`src/rtl/mips_ctrl_pkg.sv`:
```
// mips_ctrl_pkg: shared state, opcode, ALU-op and mux-select definitions for the multicycle MIPS control
package mips_ctrl_pkg;
  typedef enum logic [3:0] {
    S_FETCH  = 4'd0,
    S_DECODE = 4'd1,
    S_MEMADR = 4'd2,
    S_MEMRD  = 4'd3,
    S_MEMWB  = 4'd4,
    S_MEMWR  = 4'd5,
    S_EXEC   = 4'd6,
    S_ALUWB  = 4'd7,
    S_BRANCH = 4'd8,
    S_ADDIEX = 4'd9,
    S_ADDIWB = 4'd10,
    S_JUMP   = 4'd11
  } state_t;
  localparam logic [5:0] OP_RTYPE = 6'b000000;
  localparam logic [5:0] OP_LW    = 6'b100011;
  localparam logic [5:0] OP_SW    = 6'b101011;
  localparam logic [5:0] OP_BEQ   = 6'b000100;
  localparam logic [5:0] OP_ADDI  = 6'b001000;
  localparam logic [5:0] OP_J     = 6'b000010;
  localparam logic [1:0] ALUOP_ADD   = 2'b00;
  localparam logic [1:0] ALUOP_SUB   = 2'b01;
  localparam logic [1:0] ALUOP_FUNCT = 2'b10;
  localparam logic [1:0] SRCB_B      = 2'b00;
  localparam logic [1:0] SRCB_FOUR   = 2'b01;
  localparam logic [1:0] SRCB_IMM    = 2'b10;
  localparam logic [1:0] SRCB_IMM_SH = 2'b11;
  localparam logic [1:0] PC_ALU      = 2'b00;
  localparam logic [1:0] PC_ALUOUT   = 2'b01;
  localparam logic [1:0] PC_JUMP     = 2'b10;
  typedef struct packed {
    logic       mem_read;
    logic       mem_write;
    logic       iord;
    logic       ir_write;
    logic       pc_write;
    logic       pc_write_cond;
    logic [1:0] pc_src;
    logic       alu_src_a;
    logic [1:0] alu_src_b;
    logic [1:0] alu_op;
    logic       reg_write;
    logic       reg_dst;
    logic       mem_to_reg;
  } ctrl_t;
  function automatic logic is_legal(input logic [5:0] op);
    return op == OP_LW || op == OP_SW || op == OP_RTYPE || op == OP_BEQ || op == OP_ADDI || op == OP_J;
  endfunction
endpackage

```
`src/rtl/mips_multicycle_ctrl_if.sv`:
```
// mips_multicycle_ctrl_if: instruction/memory status in, datapath control word out
interface mips_multicycle_ctrl_if;
  logic [5:0] opcode;
  logic       mem_ready;
  logic       mem_read;
  logic       mem_write;
  logic       iord;
  logic       ir_write;
  logic       pc_write;
  logic       pc_write_cond;
  logic [1:0] pc_src;
  logic       alu_src_a;
  logic [1:0] alu_src_b;
  logic [1:0] alu_op;
  logic       reg_write;
  logic       reg_dst;
  logic       mem_to_reg;
  logic       illegal_op;
  logic [3:0] state_o;
  modport master (
    input  opcode, mem_ready,
    output mem_read, mem_write, iord, ir_write, pc_write, pc_write_cond, pc_src,
           alu_src_a, alu_src_b, alu_op, reg_write, reg_dst, mem_to_reg, illegal_op, state_o
  );
  modport slave (
    output opcode, mem_ready,
    input  mem_read, mem_write, iord, ir_write, pc_write, pc_write_cond, pc_src,
           alu_src_a, alu_src_b, alu_op, reg_write, reg_dst, mem_to_reg, illegal_op, state_o
  );
endinterface

```
`src/rtl/mips_ctrl_outdec.sv`:
```
// mips_ctrl_outdec: state to control-word decoder; a stalled fetch suppresses the IR/PC loads
module mips_ctrl_outdec
  import mips_ctrl_pkg::*;
(
  input  logic       rst,
  input  state_t     state,
  input  logic [5:0] opcode,
  input  logic       stall,
  output ctrl_t      c,
  output logic       illegal_op
);
  always_comb begin
    c = '0;
    case (state)
      S_FETCH: begin
        c.mem_read  = 1'b1;
        c.ir_write  = !stall;
        c.pc_write  = !stall;
        c.alu_src_b = SRCB_FOUR;
        c.alu_op    = ALUOP_ADD;
        c.pc_src    = PC_ALU;
      end
      S_DECODE: c.alu_src_b = SRCB_IMM_SH;
      S_MEMADR: begin
        c.alu_src_a = 1'b1;
        c.alu_src_b = SRCB_IMM;
      end
      S_MEMRD: begin
        c.mem_read = 1'b1;
        c.iord     = 1'b1;
      end
      S_MEMWB: begin
        c.reg_write  = 1'b1;
        c.mem_to_reg = 1'b1;
      end
      S_MEMWR: begin
        c.mem_write = 1'b1;
        c.iord      = 1'b1;
      end
      S_EXEC: begin
        c.alu_src_a = 1'b1;
        c.alu_op    = ALUOP_FUNCT;
      end
      S_ALUWB: begin
        c.reg_write = 1'b1;
        c.reg_dst   = 1'b1;
      end
      S_BRANCH: begin
        c.alu_src_a     = 1'b1;
        c.alu_op        = ALUOP_SUB;
        c.pc_write_cond = 1'b1;
        c.pc_src        = PC_ALUOUT;
      end
      S_ADDIEX: begin
        c.alu_src_a = 1'b1;
        c.alu_src_b = SRCB_IMM;
      end
      S_ADDIWB: c.reg_write = 1'b1;
      S_JUMP: begin
        c.pc_write = 1'b1;
        c.pc_src   = PC_JUMP;
      end
      default: c = '0;
    endcase
    c = rst ? '0 : c;
    illegal_op = !rst && state == S_DECODE && !is_legal(opcode);
  end
endmodule

```
`src/rtl/mips_multicycle_ctrl.sv`:
```
// mips_multicycle_ctrl: multicycle MIPS main control FSM (state register and next-state logic)
module mips_multicycle_ctrl
  import mips_ctrl_pkg::*;
#(
  parameter bit MEM_WAIT_EN = 1'b1
) (
  input logic                  clk,
  input logic                  rst,
  mips_multicycle_ctrl_if.master bus
);
  state_t state, state_n;
  ctrl_t  c;
  logic   stall;
  assign stall = MEM_WAIT_EN && !bus.mem_ready;
  always_ff @(posedge clk)
    state <= rst ? S_FETCH : state_n;
  always_comb begin
    state_n = S_FETCH;
    case (state)
      S_FETCH:  state_n = stall ? S_FETCH : S_DECODE;
      S_DECODE: state_n = (bus.opcode == OP_LW || bus.opcode == OP_SW) ? S_MEMADR :
                          bus.opcode == OP_RTYPE ? S_EXEC :
                          bus.opcode == OP_BEQ   ? S_BRANCH :
                          bus.opcode == OP_ADDI  ? S_ADDIEX :
                          bus.opcode == OP_J     ? S_JUMP : S_FETCH;
      S_MEMADR: state_n = bus.opcode == OP_SW ? S_MEMWR : S_MEMRD;
      S_MEMRD:  state_n = stall ? S_MEMRD : S_MEMWB;
      S_MEMWR:  state_n = stall ? S_MEMWR : S_FETCH;
      S_EXEC:   state_n = S_ALUWB;
      S_ADDIEX: state_n = S_ADDIWB;
      default:  state_n = S_FETCH;
    endcase
  end
  mips_ctrl_outdec u_outdec (
    .rst(rst), .state(state), .opcode(bus.opcode), .stall(stall), .c(c), .illegal_op(bus.illegal_op)
  );
  assign bus.mem_read      = c.mem_read;
  assign bus.mem_write     = c.mem_write;
  assign bus.iord          = c.iord;
  assign bus.ir_write      = c.ir_write;
  assign bus.pc_write      = c.pc_write;
  assign bus.pc_write_cond = c.pc_write_cond;
  assign bus.pc_src        = c.pc_src;
  assign bus.alu_src_a     = c.alu_src_a;
  assign bus.alu_src_b     = c.alu_src_b;
  assign bus.alu_op        = c.alu_op;
  assign bus.reg_write     = c.reg_write;
  assign bus.reg_dst       = c.reg_dst;
  assign bus.mem_to_reg    = c.mem_to_reg;
  assign bus.state_o       = rst ? 4'd0 : state;
endmodule

```
`src/flat_wrapper.sv`:
```
// flat-port wrapper written by rule: the top's interface ports become plain ports
module mips_multicycle_ctrl_flat import mips_ctrl_pkg::*;
#(
  parameter bit MEM_WAIT_EN = 1'b1
)
  (clk, rst, bus_opcode, bus_mem_ready, bus_mem_read, bus_mem_write, bus_iord, bus_ir_write, bus_pc_write, bus_pc_write_cond, bus_pc_src, bus_alu_src_a, bus_alu_src_b, bus_alu_op, bus_reg_write, bus_reg_dst, bus_mem_to_reg, bus_illegal_op, bus_state_o);
  mips_multicycle_ctrl_if bus_i ();
  input logic clk;
  input logic rst;
  input wire logic [$bits(bus_i.opcode)-1:0] bus_opcode;
  input wire logic [$bits(bus_i.mem_ready)-1:0] bus_mem_ready;
  output wire logic [$bits(bus_i.mem_read)-1:0] bus_mem_read;
  output wire logic [$bits(bus_i.mem_write)-1:0] bus_mem_write;
  output wire logic [$bits(bus_i.iord)-1:0] bus_iord;
  output wire logic [$bits(bus_i.ir_write)-1:0] bus_ir_write;
  output wire logic [$bits(bus_i.pc_write)-1:0] bus_pc_write;
  output wire logic [$bits(bus_i.pc_write_cond)-1:0] bus_pc_write_cond;
  output wire logic [$bits(bus_i.pc_src)-1:0] bus_pc_src;
  output wire logic [$bits(bus_i.alu_src_a)-1:0] bus_alu_src_a;
  output wire logic [$bits(bus_i.alu_src_b)-1:0] bus_alu_src_b;
  output wire logic [$bits(bus_i.alu_op)-1:0] bus_alu_op;
  output wire logic [$bits(bus_i.reg_write)-1:0] bus_reg_write;
  output wire logic [$bits(bus_i.reg_dst)-1:0] bus_reg_dst;
  output wire logic [$bits(bus_i.mem_to_reg)-1:0] bus_mem_to_reg;
  output wire logic [$bits(bus_i.illegal_op)-1:0] bus_illegal_op;
  output wire logic [$bits(bus_i.state_o)-1:0] bus_state_o;
  assign bus_i.opcode = bus_opcode;
  assign bus_i.mem_ready = bus_mem_ready;
  assign bus_mem_read = bus_i.mem_read;
  assign bus_mem_write = bus_i.mem_write;
  assign bus_iord = bus_i.iord;
  assign bus_ir_write = bus_i.ir_write;
  assign bus_pc_write = bus_i.pc_write;
  assign bus_pc_write_cond = bus_i.pc_write_cond;
  assign bus_pc_src = bus_i.pc_src;
  assign bus_alu_src_a = bus_i.alu_src_a;
  assign bus_alu_src_b = bus_i.alu_src_b;
  assign bus_alu_op = bus_i.alu_op;
  assign bus_reg_write = bus_i.reg_write;
  assign bus_reg_dst = bus_i.reg_dst;
  assign bus_mem_to_reg = bus_i.mem_to_reg;
  assign bus_illegal_op = bus_i.illegal_op;
  assign bus_state_o = bus_i.state_o;
  mips_multicycle_ctrl #(.MEM_WAIT_EN(MEM_WAIT_EN)) u_core (.clk(clk), .rst(rst), .bus(bus_i));
endmodule
```
`config.mk`:
```
export PLATFORM = ihp-sg13g2
export DESIGN_NAME = mips_multicycle_ctrl_flat
export DESIGN_NICKNAME = d
export VERILOG_FILES = /design/src/rtl/mips_ctrl_pkg.sv /design/src/rtl/mips_multicycle_ctrl_if.sv /design/src/rtl/mips_ctrl_outdec.sv /design/src/rtl/mips_multicycle_ctrl.sv /design/src/flat_wrapper.sv
export SDC_FILE = /design/constraint.sdc
export NUM_CORES = 1
export LEC_CHECK = 0
export ABC_AREA = 0
export BUFFER_PORTS_ARGS = -buffer_cell sg13g2_buf_2
export CORE_MARGIN = 17
export CORE_UTILIZATION = 25
export CTS_CLUSTER_SIZE = 4
export DETAILED_ROUTE_END_ITERATION = 10
export SLEW_MARGIN = 25
export SYNTH_ARGS = -nofsm -noshare
export SYNTH_HDL_FRONTEND = slang
export SYNTH_SLANG_ARGS = --single-unit
```
`constraint.sdc`:
```
create_clock -name clk -period 0.8 [get_ports clk]
set_input_delay 0.12 -clock clk [delete_from_list [all_inputs] [get_ports clk]]
set_output_delay 0.12 -clock clk [all_outputs]
set_load 0.03 [all_outputs]
```
==> flow_summary.yaml, run 1 <==
timing:
  final-hold-violation-count: 0
  worst_slack_ns: -0.195
  slew_violations: 0
  relSlewSlack_pct: 92.5
  fmax_mhz: 1000
  worst_slew_pin_slew_ns: 0.188
  setup_violations: 22
  period_needed_ns: 0.995
  fin_worst_skew_ns: 0.00766
  grt_setup_unrepaired: "yes"
  finalSetupTns_ns: -2.87
  fin_crit_sh_pct: 124
  hold_slack_ns: 0.220
  drv_fanout: 0
global_route:
  grt_usage_pct: 4.81
  grt_antenna_before_repair: 0
  grt_pass1_wl_um: 5220
  grt_pass1_vias: 845
  overflow: 0
  grt_max_degree: 9
clock_tree:
  clk_pin_slew_ns: 0.04
  cts_tree: "built"
  cts_max_level: 1
  insertion_delay_ns: 0.14
  cts_sinks: 4
  clockRootBuffer: "buf_2"
  numCtsBuffers: 3
  clockBufferDepth: 2
yosys:
  synth_commonest_cells: "nor2_1 (12), a21oi_1 (9), inv_1 (7)"
  synth_top_cell_by_area: "dfrbpq_1"
  yosysMostFrequentCell: "nor2_1"
  ys_top_cells_by_area: "dfrbpq_1 (19%), nor2_1 (8.4%), a21oi_1 (7.9%)"
  yosysTopAreaCellShare_pct: 18.9
  synth_ff_type: "dfrbpq_1"
  synth.avg_cell_area_um2: 11.3
  yosys_warnings: 1
  synth-seq-cells: 4
  seq_area_frac_synth_pct: 18.9
  synth.cell_area_um2: 1040
  postSynthCellCount: 92
  yosysUniqueCellTypes: 29
power:
  switching_share_pct: 26.5
  combPwrFrac_pct: 33.3
  clkPwrFrac_pct: 22.5
  leakage_nw: 134
  internal-power_uw: 467
  powerDensity_nw_per_um2: 326
  p_switching_uw: 169
  total_power_uw: 636
  power_frac_seq_pct: 44.2
  peakVddDrop_uv: 4970
cells_and_area:
  regArea_um2: 203
  drive_gt1_share_pct: 50.6
  largest_reg_flops: 4
  multi_input_area_um2: 831
  final_area_um2: 1950
  diodes: 0
  num-fill-cells: 251
  area_delta_synth_final_pct: 87.4
  largest_registers: "u_core.state x4"
  top_register: "u_core.state"
  finalNetCount: 172
worst_hold_path:
  hold_class: "in2reg"
  hold-path-endpoint: "u_core.state[3]$_SDFF_PP0_"
  min_from: "bus_opcode[4]"
  whs_path_depth: 3
routing:
  routed.top_layer: "Metal4"
  drc: 0
  vias: 857
  drt-metal2-wl_um: 1850
  drt_wl_total_um: 3330
  drt-initial-drc-count: 55
  wl_per_cell_um: 20.5
  firstDrtPassIters: 4
  ant_nets: 0
  wl_metal4_um: 34
  viasPerCell: 5.29
  route.metal3.wl_um: 1440
critical_path:
  cpPeakStageDelay_ns: 0.21
  worstPathRequired_ns: 0.68
  cp_top_family: "simple AND/OR/NAND/NOR gates"
  path_max_fanout: 5
  crit_arrival_ns: 0.88
  ff2ff_path_depth: 6
  cp.depth: 6
  reg2reg_from: "u_core.state[0]$_SDFF_PP0_"
  crit_path_end_kind: "output port"
  cp_slowest_cell: "dfrbpq_2"
  startpoint_type: "flop"
  worstPathCellList: "buf_1 > inv_2 > nor2_2 > and3_2 > or2_2 > buf_8"
  r2r_end: "u_core.state[1]$_SDFF_PP0_"
  path_buf_inv: 3
  r2r_setup_slack_ns: -0.15
  path_class: "reg2out"
placed_design:
  port-buffer-count: 29
  dp_hpwl_um: 2550
  gp_congestion: 0.489
  dpl_cell_area_um2: 1570
floorplanning:
  rows: 16
  taps: 0
  die-area_um2: 9700
  ios: 30
  die_h_um: 98.5
  start_util_pct: 26.9
  die_x_um: 98.5
  coreArea_um2: 3860
outcome:
  status: "finished, violations left"
  violations: "negative setup slack"
job:
  cap_violations: 0
[repair_timing]
| item | 4_1_cts | 5_1_grt |
|---|---|---|
| setup buffers | 10 | 2 |
| resized for setup | 35 | 17 |
| endpoints found under the setup margin | 23 | 23 |
| pin swaps | 9 | 9 |
| hold buffers | 0 | 0 |
[routing by layer]
metal	up-vias	GRT usage (%)
Metal3	11	7.32
Metal1	453	-
Metal5	-	0
Metal4	0	0
Metal2	393	12.6
[worst max-delay path by stage]
stage,end,startpoint
after floorplan,bus_pc_write,u_core.state[0]$_SDFF_PP0_
after detailed placement,bus_illegal_op,bus_opcode[5]
after global placement,bus_illegal_op,bus_opcode[5]
final,bus_pc_write,u_core.state[0]$_SDFF_PP0_
after global routing,bus_pc_write,u_core.state[2]$_SDFF_PP0_
after CTS,bus_illegal_op,u_core.state[1]$_SDFF_PP0_
[area by class of cell]
cell class / count / share of cell area, %
clock buffer: 4 / 1.77
inverter: 7 / 2.61
multi-input combinational: 74 / 42.6
sequential: 4 / 10.4
tie: 4 / 1.49
timing repair buffer: 69 / 41.1
[metrics by stage]
stage	util, %	cells	worst slack, ns
4_1_cts	48.3	161	-0.182
2_1_floorplan	-	95	-0.0901
3_5_place_dp	40.6	149	-0.0890
6_report	50.5	162	-0.195
3_3_place_gp	40.6	149	-0.0641
5_1_grt	50.5	162	-0.249
[tightest hold or removal path, delay by kind of cell]
family / cells / cell delay (ns)
compound gates: 1 / 0.06
simple gates: 1 / 0.09
buf+inv: 1 / 0.07
[power groups by stage]
stage          Clock (mW)  Sequential, mW  Combinational, mW
2_1_floorplan           0           0.285             0.0911
4_1_cts             0.148           0.281              0.200
3_3_place_gp            0           0.283              0.165
3_5_place_dp            0           0.283              0.167
6_report            0.143           0.281              0.212
5_1_grt             0.159           0.281              0.229
[kinds of logic after synthesis]
family | Yosys count | synth area share, %
buffers and inverters | 13 | 9.77
other | 1 | 0.698
XOR/XNOR | 2 | 2.79
flip-flops | 4 | 18.9
AO/OA/AOI/OAI | 18 | 16.6
AND/OR/NAND/NOR | 54 | 51.3
[cell usage in the layout, fill, tap and decap left out, drive strengths merged]
cell type / synthesis / routed
and3: 4 / 4
nor2b: 4 / 4
dfrbpq: 4 / 4
a21oi: 9 / 9
inv: 7 / 7
a21o: 1 / 1
tiehi: 1 / 4
nand2b: 6 / 6
or3: 2 / 2
nand2: 4 / 4
a22oi: 3 / 3
or4: 1 / 1
o21ai: 5 / 5
nand3b: 1 / 1
or2: 5 / 5
buf: 6 / 73
nor2: 13 / 13
and2: 2 / 2
xnor2: 2 / 2
nor3: 6 / 6
nor4: 5 / 5
nand3: 1 / 1
Note: power is estimated with default switching activity, not from simulation.
==> inputs of run 2 (changes only) <==
Settings changed: REMOVE_ABC_BUFFERS set to 1.
==> flow_summary.yaml, run 2 (same netlist as run 1, synthesis figures left out) <==
timing:
  worst_slack_ns: -0.244
  worst_slew_pin_slew_ns: 0.233
  period_needed_ns: 1.04
  final-hold-violation-count: 0
  slew_violations: 0
  grt_setup_unrepaired: "yes"
  drv_fanout: 0
  relSlewSlack_pct: 90.7
  fin_worst_skew_ns: 0.00296
  fin_crit_sh_pct: 130
  fmax_mhz: 958
  setup_violations: 23
cells_and_area:
  largest_registers: "u_core.state x4"
  final_cells: 173
  finalNetCount: 184
  largest_reg_flops: 4
  final_cell_mix: "buf_1 (32), buf_2 (25), buf_8 (24)"
  top_register: "u_core.state"
  diodes: 0
  area_delta_synth_final_pct: 114
  final_area_um2: 2230
  num-fill-cells: 219
  layout_commonest_cell: "buf_1"
  drive_gt1_share_pct: 50.9
power:
  powerDensity_nw_per_um2: 293
  leakage_nw: 125
  combPwrFrac_pct: 37.1
  power_frac_seq_pct: 43.2
  p_switching_uw: 179
  peakVddDrop_uv: 4580
  internal-power_uw: 474
  clkPwrFrac_pct: 19.7
  switching_share_pct: 27.5
  total_power_uw: 654
floorplanning:
  start_util_pct: 26.9
  rows: 16
  die_x_um: 98.5
  die_h_um: 98.5
  ios: 30
  die-area_um2: 9700
  coreArea_um2: 3860
  taps: 0
routing:
  route.metal3.wl_um: 1450
  drt-metal2-wl_um: 2430
  viasPerCell: 5.75
  firstDrtPassIters: 4
  vias: 995
  ant_nets: 0
  wl_per_cell_um: 25.2
  drt_wl_total_um: 4360
  wl_metal4_um: 485
  drt-initial-drc-count: 89
  drc: 0
placed_design:
  dpl_cell_area_um2: 1540
  dp_slack_ns: -0.108
  port-buffer-count: 29
  dp_cells: 155
  gp_congestion: 0.487
  dp_hpwl_um: 2690
critical_path:
  crit_path_end_kind: "output port"
  path_class: "reg2out"
  startpoint: "u_core.state[0]$_SDFF_PP0_"
  reg2reg_from: "u_core.state[2]$_SDFF_PP0_"
  startpoint_type: "flop"
  r2r_setup_slack_ns: -0.20
  path_max_fanout: 5
  r2r_end: "u_core.state[2]$_SDFF_PP0_"
  ff2ff_path_depth: 7
  worstPathRequired_ns: 0.68
  crit_arrival_ns: 0.92
clock_tree:
  numCtsBuffers: 3
  cts_tree: "built"
  clockBufferDepth: 2
  clk_pin_slew_ns: 0.03
  cts_max_level: 1
  insertion_delay_ns: 0.14
  cts_sinks: 4
  clockRootBuffer: "buf_2"
worst_hold_path:
  min_from: "bus_opcode[4]"
  hold-path-endpoint: "u_core.state[3]$_SDFF_PP0_"
  hold_class: "in2reg"
  whs_path_depth: 3
global_route:
  grt_usage_pct: 5.62
  grt_max_degree: 8
  grt_antenna_before_repair: 0
  grt_pass1_vias: 926
  grt_pass1_wl_um: 5880
  overflow: 0
outcome:
  violations: "negative setup slack"
  status: "finished, violations left"
job:
  cap_violations: 0
run 2: stage by stage:
| step | setup TNS [ns] | util [%] | hold slack, ns |
|---|---|---|---|
| after floorplan | -2.37 | - | 0.269 |
| after global placement | -0.933 | 39.8 | 0.374 |
| after detailed placement | -1.14 | 39.8 | 0.375 |
| after CTS | -3.05 | 52.3 | 0.230 |
| after global routing | -5.02 | 57.7 | 0.249 |
| final | -3.82 | 57.7 | 0.232 |
run 2: power groups by stage:
stage          Clock (mW)  Combinational (mW)  Sequential, mW
3_5_place_dp            0               0.161           0.282
6_report            0.129               0.242           0.283
2_1_floorplan           0              0.0819           0.283
5_1_grt             0.138               0.258           0.283
4_1_cts             0.128               0.212           0.282
3_3_place_gp            0               0.160           0.282
run 2: worst max path at each step:
stage	to	slack, ns	cells after the start
2_1_floorplan	bus_pc_write	-0.32	4
3_3_place_gp	u_core.state[2]$_SDFF_PP0_	-0.1	5
3_5_place_dp	bus_illegal_op	-0.11	6
4_1_cts	bus_pc_write	-0.19	5
5_1_grt	bus_reg_write	-0.29	6
6_report	bus_reg_write	-0.24	6
run 2: layout make-up:
cell class,instances,area (um2),share of cell area [%]
clock buffer,3,27.2,1.22
timing repair buffer,81,1070,48.1
sequential,4,203,9.12
multi-input combinational,74,838,37.6
tie,4,29.0,1.30
inverter,7,58.1,2.61
run 2: per-layer routing:
layer   part of all wire [%]  GRT usage, %
Metal5                     0             0
Metal4                    11         0.362
Metal3                    33          7.51
Metal2                    56          15.8
run 2: repair_timing:
| action | 4_1_cts | 5_1_grt |
|---|---|---|
| resized for setup | 56 | 34 |
| setup buffers | 14 | 3 |
| hold buffers | 0 | 0 |
| pin swaps | 12 | 11 |
| endpoints found under the setup margin | 24 | 25 |
run 2: critical path, stage by stage (launching register included):
cell,delay [ns]
dfrbpq_2,0.21
buf_8,0.09
nor2b_2,0.10
buf_1,0.11
a22oi_1,0.07
nor2_1,0.07
buf_2,0.13
